<file path="src/rtl/dispatch_buffer_pkg.sv">
// Shared types and instruction helpers for the fetch-to-dispatch buffer.
package dispatch_buffer_pkg;

    localparam int unsigned XLEN = 32;
    localparam int unsigned ILEN = 32;

    localparam logic [6:0]      OPC_STORE = 7'b0100011;
    localparam logic [ILEN-1:0] INST_WFI  = 32'h1050_0073;

    typedef struct packed {
        logic            valid;
        logic            predict_direction;
        logic [XLEN-1:0] pc;
        logic [ILEN-1:0] inst;
    } if_id_packet_t;

    function automatic logic is_store_inst(input logic [ILEN-1:0] inst);
        return inst[6:0] == OPC_STORE;
    endfunction

    function automatic logic is_halt_inst(input logic [ILEN-1:0] inst);
        return inst == INST_WFI;
    endfunction

endpackage

</file>
<file path="src/rtl/dispatch_buffer_if.sv">
// Fetch-side and dispatch-side signals of the dispatch buffer.
interface dispatch_buffer_if #(
    parameter int unsigned WIDTH = 3,
    parameter int unsigned DEPTH = 8,
    parameter int unsigned CNT_W = 6
);
    import dispatch_buffer_pkg::*;

    logic                              squash;
    if_id_packet_t [WIDTH-1:0]         if_packet_in;
    logic                              if_stall;
    logic [CNT_W-1:0]                  rob_free;
    logic [CNT_W-1:0]                  rs_free;
    logic [CNT_W-1:0]                  sq_free;
    if_id_packet_t [WIDTH-1:0]         dis_packet_out;
    logic [$clog2(WIDTH+1)-1:0]        dis_count;
    logic [$clog2(DEPTH+1)-1:0]        occupancy;
    logic                              halted;

    modport master (
        output squash, if_packet_in, rob_free, rs_free, sq_free,
        input  if_stall, dis_packet_out, dis_count, occupancy, halted
    );

    modport slave (
        input  squash, if_packet_in, rob_free, rs_free, sq_free,
        output if_stall, dis_packet_out, dis_count, occupancy, halted
    );

endinterface

</file>
<file path="src/rtl/dispatch_lane_select.sv">
// Picks how many of the oldest buffered entries can be released this cycle,
// given credits and the group-cutting rules for stores, taken branches and halts.
module dispatch_lane_select
    import dispatch_buffer_pkg::*;
#(
    parameter int unsigned WIDTH = 3,
    parameter int unsigned OCC_W = 4,
    parameter int unsigned CNT_W = 6
) (
    input  logic [WIDTH-1:0][ILEN-1:0]  cand_inst,
    input  logic [WIDTH-1:0]            cand_taken,
    input  logic [OCC_W-1:0]            occupancy,
    input  logic [CNT_W-1:0]            rob_free,
    input  logic [CNT_W-1:0]            rs_free,
    input  logic [CNT_W-1:0]            sq_free,
    output logic [$clog2(WIDTH+1)-1:0]  dis_count_c,
    output logic [WIDTH-1:0]            lane_mask_c,
    output logic                        halt_taken_c
);

    localparam int unsigned DC_W  = $clog2(WIDTH + 1);
    localparam int unsigned LIM_W = (CNT_W > OCC_W) ? CNT_W : OCC_W;

    logic [LIM_W-1:0] limit;
    logic [CNT_W-1:0] stores_taken;
    logic             stop;
    logic             st;
    logic             hlt;

    // Upper bound from buffer contents, lane count and ROB/RS credits.
    always_comb begin
        limit = LIM_W'(occupancy);
        if (LIM_W'(WIDTH) < limit)    limit = LIM_W'(WIDTH);
        if (LIM_W'(rob_free) < limit) limit = LIM_W'(rob_free);
        if (LIM_W'(rs_free) < limit)  limit = LIM_W'(rs_free);
    end

    // Oldest-first scan; cand index k is the k-th oldest entry.
    always_comb begin
        dis_count_c  = '0;
        lane_mask_c  = '0;
        halt_taken_c = 1'b0;
        stores_taken = '0;
        stop         = 1'b0;
        st           = 1'b0;
        hlt          = 1'b0;
        for (int unsigned k = 0; k < WIDTH; k++) begin
            st  = is_store_inst(cand_inst[k]);
            hlt = is_halt_inst(cand_inst[k]);
            if (!stop && (LIM_W'(k) < limit)) begin
                if (st && (stores_taken == sq_free)) begin
                    stop = 1'b1;
                end else begin
                    lane_mask_c[k] = 1'b1;
                    dis_count_c    = dis_count_c + DC_W'(1);
                    if (st)                 stores_taken = stores_taken + CNT_W'(1);
                    if (cand_taken[k] || hlt) stop = 1'b1;
                    if (hlt)                halt_taken_c = 1'b1;
                end
            end
        end
    end

endmodule

</file>
<file path="src/rtl/dispatch_buffer.sv">
// In-order circular buffer between fetch and dispatch: compacting enqueue of up to
// WIDTH packets, credit-limited oldest-first release, halt freeze and squash flush.
module dispatch_buffer
    import dispatch_buffer_pkg::*;
#(
    parameter int unsigned WIDTH = 3,
    parameter int unsigned DEPTH = 8,
    parameter int unsigned CNT_W = 6
) (
    input  logic           clock,
    input  logic           reset,
    dispatch_buffer_if.slave bus
);

    localparam int unsigned PTR_W = $clog2(DEPTH);
    localparam int unsigned OCC_W = $clog2(DEPTH + 1);
    localparam int unsigned DC_W  = $clog2(WIDTH + 1);

    if ((DEPTH < 2 * WIDTH) || ((DEPTH & (DEPTH - 1)) != 0)) begin : g_bad_params
        $error("dispatch_buffer: DEPTH must be a power of 2 and at least 2*WIDTH");
    end

    if_id_packet_t             mem_q [DEPTH];
    if_id_packet_t             mem_d [DEPTH];
    logic [PTR_W-1:0]          head_q, head_d;
    logic [PTR_W-1:0]          tail_q, tail_d;
    logic [OCC_W-1:0]          occupancy_q, occupancy_d;
    logic                      halted_q, halted_d;

    if_id_packet_t [WIDTH-1:0] cand;
    logic [WIDTH-1:0][ILEN-1:0] cand_inst;
    logic [WIDTH-1:0]          cand_taken;
    logic [DC_W-1:0]           sel_count;
    logic [WIDTH-1:0]          sel_mask;
    logic                      sel_halt;
    logic                      dis_en;
    logic                      enq_en;
    logic                      if_stall_c;
    logic [DC_W-1:0]           dis_count_c;
    logic [DC_W-1:0]           enq_cnt;
    logic                      enq_cut;
    if_id_packet_t [WIDTH-1:0] dis_out;

    // Stall decision looks only at the registered count, never at this cycle's release.
    assign if_stall_c  = !reset || ((OCC_W'(DEPTH) - occupancy_q) < OCC_W'(WIDTH));
    assign enq_en      = !if_stall_c && !bus.squash;
    assign dis_en      = reset && !bus.squash && !halted_q;
    assign dis_count_c = dis_en ? sel_count : '0;

    always_comb begin
        for (int unsigned k = 0; k < WIDTH; k++) begin
            cand[k]       = mem_q[head_q + PTR_W'(k)];
            cand_inst[k]  = cand[k].inst;
            cand_taken[k] = cand[k].predict_direction;
        end
    end

    dispatch_lane_select #(
        .WIDTH (WIDTH),
        .OCC_W (OCC_W),
        .CNT_W (CNT_W)
    ) u_lane_select (
        .cand_inst    (cand_inst),
        .cand_taken   (cand_taken),
        .occupancy    (occupancy_q),
        .rob_free     (bus.rob_free),
        .rs_free      (bus.rs_free),
        .sq_free      (bus.sq_free),
        .dis_count_c  (sel_count),
        .lane_mask_c  (sel_mask),
        .halt_taken_c (sel_halt)
    );

    // Compacting enqueue, oldest lane first; younger lanes after a predicted-taken branch are dropped.
    always_comb begin
        mem_d   = mem_q;
        enq_cnt = '0;
        enq_cut = 1'b0;
        if (enq_en) begin
            for (int l = int'(WIDTH) - 1; l >= 0; l--) begin
                if (!enq_cut && bus.if_packet_in[l].valid) begin
                    mem_d[tail_q + PTR_W'(enq_cnt)] = bus.if_packet_in[l];
                    enq_cnt = enq_cnt + DC_W'(1);
                    enq_cut = bus.if_packet_in[l].predict_direction;
                end
            end
        end
    end

    always_comb begin
        head_d      = head_q;
        tail_d      = tail_q;
        occupancy_d = occupancy_q;
        halted_d    = halted_q;
        if (bus.squash) begin
            head_d      = '0;
            tail_d      = '0;
            occupancy_d = '0;
            halted_d    = 1'b0;
        end else begin
            head_d      = head_q + PTR_W'(dis_count_c);
            tail_d      = tail_q + PTR_W'(enq_cnt);
            occupancy_d = occupancy_q + OCC_W'(enq_cnt) - OCC_W'(dis_count_c);
            halted_d    = halted_q | (dis_en & sel_halt);
        end
    end

    always_ff @(posedge clock) begin
        if (!reset) begin
            head_q      <= '0;
            tail_q      <= '0;
            occupancy_q <= '0;
            halted_q    <= 1'b0;
        end else begin
            head_q      <= head_d;
            tail_q      <= tail_d;
            occupancy_q <= occupancy_d;
            halted_q    <= halted_d;
        end
    end

    // Payload storage needs no reset; occupancy alone defines which entries are live.
    always_ff @(posedge clock) begin
        mem_q <= mem_d;
    end

    // Oldest released entry lands in the top lane.
    always_comb begin
        for (int unsigned k = 0; k < WIDTH; k++) begin
            dis_out[WIDTH-1-k]       = cand[k];
            dis_out[WIDTH-1-k].valid = dis_en & sel_mask[k];
        end
    end

    assign bus.if_stall       = if_stall_c;
    assign bus.dis_packet_out = dis_out;
    assign bus.dis_count      = dis_count_c;
    assign bus.occupancy      = occupancy_q;
    assign bus.halted         = halted_q;

endmodule
</file>
<file path="src/flat_wrapper.sv">
// flat-port wrapper written by rule: the top's interface ports become plain ports
module dispatch_buffer_flat import dispatch_buffer_pkg::*;
#(
    parameter int unsigned WIDTH = 3,
    parameter int unsigned DEPTH = 8,
    parameter int unsigned CNT_W = 6
)
  (clock, reset, bus_squash, bus_if_packet_in, bus_rob_free, bus_rs_free, bus_sq_free, bus_if_stall, bus_dis_packet_out, bus_dis_count, bus_occupancy, bus_halted);
  dispatch_buffer_if #(.WIDTH(WIDTH), .DEPTH(DEPTH), .CNT_W(CNT_W)) bus_i ();
  input  logic clock;
  input  logic reset;
  input wire logic [$bits(bus_i.squash)-1:0] bus_squash;
  input wire logic [$bits(bus_i.if_packet_in)-1:0] bus_if_packet_in;
  input wire logic [$bits(bus_i.rob_free)-1:0] bus_rob_free;
  input wire logic [$bits(bus_i.rs_free)-1:0] bus_rs_free;
  input wire logic [$bits(bus_i.sq_free)-1:0] bus_sq_free;
  output wire logic [$bits(bus_i.if_stall)-1:0] bus_if_stall;
  output wire logic [$bits(bus_i.dis_packet_out)-1:0] bus_dis_packet_out;
  output wire logic [$bits(bus_i.dis_count)-1:0] bus_dis_count;
  output wire logic [$bits(bus_i.occupancy)-1:0] bus_occupancy;
  output wire logic [$bits(bus_i.halted)-1:0] bus_halted;
  assign bus_i.squash = bus_squash;
  assign bus_i.if_packet_in = bus_if_packet_in;
  assign bus_i.rob_free = bus_rob_free;
  assign bus_i.rs_free = bus_rs_free;
  assign bus_i.sq_free = bus_sq_free;
  assign bus_if_stall = bus_i.if_stall;
  assign bus_dis_packet_out = bus_i.dis_packet_out;
  assign bus_dis_count = bus_i.dis_count;
  assign bus_occupancy = bus_i.occupancy;
  assign bus_halted = bus_i.halted;
  dispatch_buffer #(.WIDTH(WIDTH), .DEPTH(DEPTH), .CNT_W(CNT_W)) u_core (.clock(clock), .reset(reset), .bus(bus_i));
endmodule
</file>
<file path="config.mk">
export PLATFORM = ihp-sg13g2
export DESIGN_NAME = dispatch_buffer_flat
export DESIGN_NICKNAME = d
export VERILOG_FILES = /design/src/rtl/dispatch_buffer_pkg.sv /design/src/rtl/dispatch_buffer_if.sv /design/src/rtl/dispatch_lane_select.sv /design/src/rtl/dispatch_buffer.sv /design/src/flat_wrapper.sv
export SDC_FILE = /design/constraint.sdc
export NUM_CORES = 2
export LEC_CHECK = 0
export BUFFER_PORTS_ARGS = -buffer_cell sg13g2_buf_2
export CORE_UTILIZATION = 55
export CTS_CLUSTER_SIZE = 8
export DETAILED_ROUTE_END_ITERATION = 16
export PLACE_DENSITY = 0.76
export SYNTH_ARGS = -nofsm -noshare
export SYNTH_HDL_FRONTEND = slang
export SYNTH_SLANG_ARGS = --single-unit
</file>
<file path="constraint.sdc">
create_clock -name clock -period 4.9 [get_ports clock]
set_input_delay 0.735 -clock clock [delete_from_list [all_inputs] [get_ports clock]]
set_output_delay 0.735 -clock clock [all_outputs]
set_load 0.01 [all_outputs]
</file>
==> impl_results.md <==
* Clk pwr share at 0.289
* Reg2reg start: u_core.head_q[0]$_SDFF_PP0_
* Logic pwr share at 0.222
* WP data required at 4.16 ns
* # nets final at 5442
* Pre-CTS WS at 1.17 ns
* Static leakage at 3400 nW
* Crit Reg-Reg Endpoint: u_core.bus.occupancy[3]$_SDFF_PP0_
* Number of synthesized register bits at 531
* Final setup margin at 0.771 ns
* Final core occ at 0.640
* Predominant post-synthesis flop cell: dfrbpq_1
* Longest Clk Path Bufs at 3
* Critical path's top delay family: buffers and inverters
* DRT Pass-1 Iters at 7
* Initial Utilization at 0.554
* Syn Inst Count at 4248
* DRC at 0
* Hold path cells at 2
* Failing checks: max-fanout violations
* Most frequent cell after synthesis: buf_1
* Initial antenna violation count at 0
* Count of final setup violators at 0
* Post-detailed-routing wire length at 212000 µm
* Worst-Skew Late Latency at 0.35 ns
* Yosys warnings at 1
* I/O Buffers at 424
* Vias in the first global route at 37185
* Max Cap Viol at 0
* Critical Path AT at 3.39 ns
* RSZ-0062 raised after global routing: no
* Cell variety after synth at 37
* DR vias/cell at 7.29
* Max-fanout violation count at 1
* CP max stage cell: a221oi_1
* Fin crit period at 4.13 ns
* Leading area contributor after synthesis: dfrbpq_1
* Buf+Inv Stages, Crit Path at 5
* Worst hold endpoint: u_core.mem_q[245]$_DFFE_PP_
* Post-route ant nets at 0
* CTS Buf Count at 84
* Setup Fix Bufs, Post-CTS at 0
* Tap cell count at 0
* DRT iter0 DRCs at 3280
* Die span in x at 396 µm
* CP dominant cell by count: buf_1
* Post-Syn Area at 71600 µm²
* Clock transition at path regs at 0.03 ns
* Metal3 GRT Util at 0.282
* TritonCTS clock tree: done
* Sequential power share at 0.489
* CTS root buf: buf_16
* Fill cells at 6331
* # rows at 95
* Tightest Pin Transition at 0.891 ns
* Critical Path Max Stage Delay at 0.35 ns
* Total negative slack at 0 ns
* Slew margin rel. at 0.645
* Grt total ovfl at 0
* Total GRT Usage at 0.171
* Multi-input logic area at 40000 µm²
* Post-DP HPWL at 170000 µm
* Largest fanout on the critical path at 8
* GRT busiest layer: Metal2
* GPL Wtd Cong at 0.587
* Int Power at 0.0114 W
* Final slew viol count at 0
* Wire per inst at 40.6 µm
* Yosys top cell area share at 0.363
* Crit path launch type: flip-flop
* Core area at 129000 µm²
* Share of post-route cells with drive strength above 1 at 0.106
* Worst min-delay path category: flip-flop to flip-flop
* Hold Vio Cnt, Final at 0
* Worst Setup End Kind: primary output
* Die H at 396 µm
* Sequential share of the synthesized area at 0.363
* P_sw at 0.00372 W
* R2r worst-path depth at 15
* Top post-synthesis cells by area: dfrbpq_1 (36%), mux4_1 (14%), mux2_1 (8.6%)
* Max VDD drop at 9.82 mV
* Area delta synth->final at 15.5%
* Clk_skew at 0.0191 ns
* Status: finished with violations
* Ant. Diodes at 0
* H-tree depth at 4
* Max Fclk at 0.242 GHz
* R2R Setup Slk at 1.40 ns
* Sw frac at 0.245
* Register Area at 26000 µm²
* Final period util at 0.843
* IO Pins at 425
* Avg Inst Size Synth at 16.8 µm²
* Leading post-synthesis cells by instance count: buf_1 (552), a21oi_1 (543), dfrbpq_1 (531)
* Post-CTS Hold Buffers at 0
* Die ar. at 157000 µm²
* Worst hold start: u_core.mem_q[245]$_DFFE_PP_
* Worst-path cell chain: buf_1 > buf_1 > buf_1 > mux4_1 > nand2_1 > a221oi_1 > nand3_1 > o21ai_1 > nand2b_1 > nand4_1 > a21oi_2 > inv_1 > buf_2
* GR Layer Usage Metal4 at 0.0184
* First-pass GRT wire length at 305000 µm
* Largest net degree at the start of global routing at 17
* GRT Metal2 Usage at 0.389
* PwrDens at 183 nW/µm²
* Critical path class: flip-flop to primary output
* Via count at 38181
* PostCTS Resize Cnt at 0
* CTS Sinks at 531
[stage by stage]
step | power (W) | instance area [µm²] | cells | hold slack [ns]
after floorplan | 0.00935 | 75400 | 4778 | 0.289
after global placement | 0.0106 | 78200 | 5137 | 0.303
after detailed placement | 0.0107 | 78200 | 5137 | 0.307
after CTS | 0.0151 | 82700 | 5235 | 0.317
after global routing | 0.0156 | 82700 | 5235 | 0.328
final | 0.0152 | 82700 | 5235 | 0.318
[state kept, by name, indices dropped and copies added, names as in the netlist]
signal / count
u_core.mem_q: 520
u_core.bus.occupancy: 4
u_core.head_q: 3
u_core.tail_q: 3
u_core.bus.halted: 1
[kinds of logic after synthesis]
| kind of cell | count (synthesis) | share of synthesized area |
|---|---|---|
| compound gates | 1294 | 0.204 |
| other cells | 1 | 0.000101 |
| buf+inv | 682 | 0.0772 |
| simple gates | 1129 | 0.129 |
| xor+xnor | 16 | 0.00325 |
| flops | 531 | 0.363 |
| mux | 595 | 0.222 |
[worst reg2reg max path, stage by stage, from the launching register on]
cell and delay, ns:
dfrbpq_1 0.27, buf_1 0.25, buf_1 0.27, buf_1 0.28
mux4_1 0.24, nand2_1 0.11, a221oi_1 0.35, nand3_1 0.17
o21ai_1 0.27, nand2b_1 0.13, nand4_1 0.20, or4_1 0.24
nor2b_1 0.09, nor3_2 0.14, mux2_2 0.21, mux2_1 0.13
[per-layer routing]
layer   wire length (µm)  vias up
Metal4             18900       72
Metal3             96200     2192
Metal2             95700    18096
Metal5              1480        -
Metal1                 -    17821
[worst max-delay path by stage]
stage / start / to / slack, ns / depth (start not counted)
floorplan: bus_rob_free[4] / bus_dis_count[0] / 2.03 / 12
global placement: bus_rob_free[4] / bus_dis_count[0] / 1.22 / 11
detailed placement: bus_rob_free[4] / bus_dis_count[0] / 1.17 / 11
CTS: u_core.head_q[0]$_SDFF_PP0_ / bus_dis_count[0] / 0.78 / 13
global route: u_core.head_q[0]$_SDFF_PP0_ / bus_dis_count[0] / 0.57 / 13
finish: u_core.head_q[0]$_SDFF_PP0_ / bus_dis_count[0] / 0.77 / 13
[layout make-up]
cell class | instances | area share
multi-input cells | 3034 | 0.484
flip-flops and latches | 531 | 0.315
repair buffers | 1009 | 0.0988
clock buffers | 98 | 0.0538
tie cells | 531 | 0.0466
inverters | 32 | 0.00215
[layout by cell type (no fill, tap or decap), drive strengths merged, types with 26 or more instances in the layout]
master	instances
a21oi	544
nand2b	27
a221oi	331
and2	336
tiehi	531
nor2b	26
a22oi	200
nor2	393
nand2	239
buf	1107
a21o	202
mux4	255
mux2	340
inv	32
dfrbpq	531
[power groups by stage]
| stage | Combinational, W | Clock [W] | Sequential (W) |
|---|---|---|---|
| 2_1_floorplan | 0.00219 | 0 | 0.00716 |
| 3_3_place_gp | 0.00323 | 0 | 0.00741 |
| 3_5_place_dp | 0.00330 | 0 | 0.00743 |
| 4_1_cts | 0.00332 | 0.00436 | 0.00739 |
| 5_1_grt | 0.00359 | 0.00452 | 0.00747 |
| 6_report | 0.00336 | 0.00438 | 0.00741 |
(Power assumes the default switching activity.)
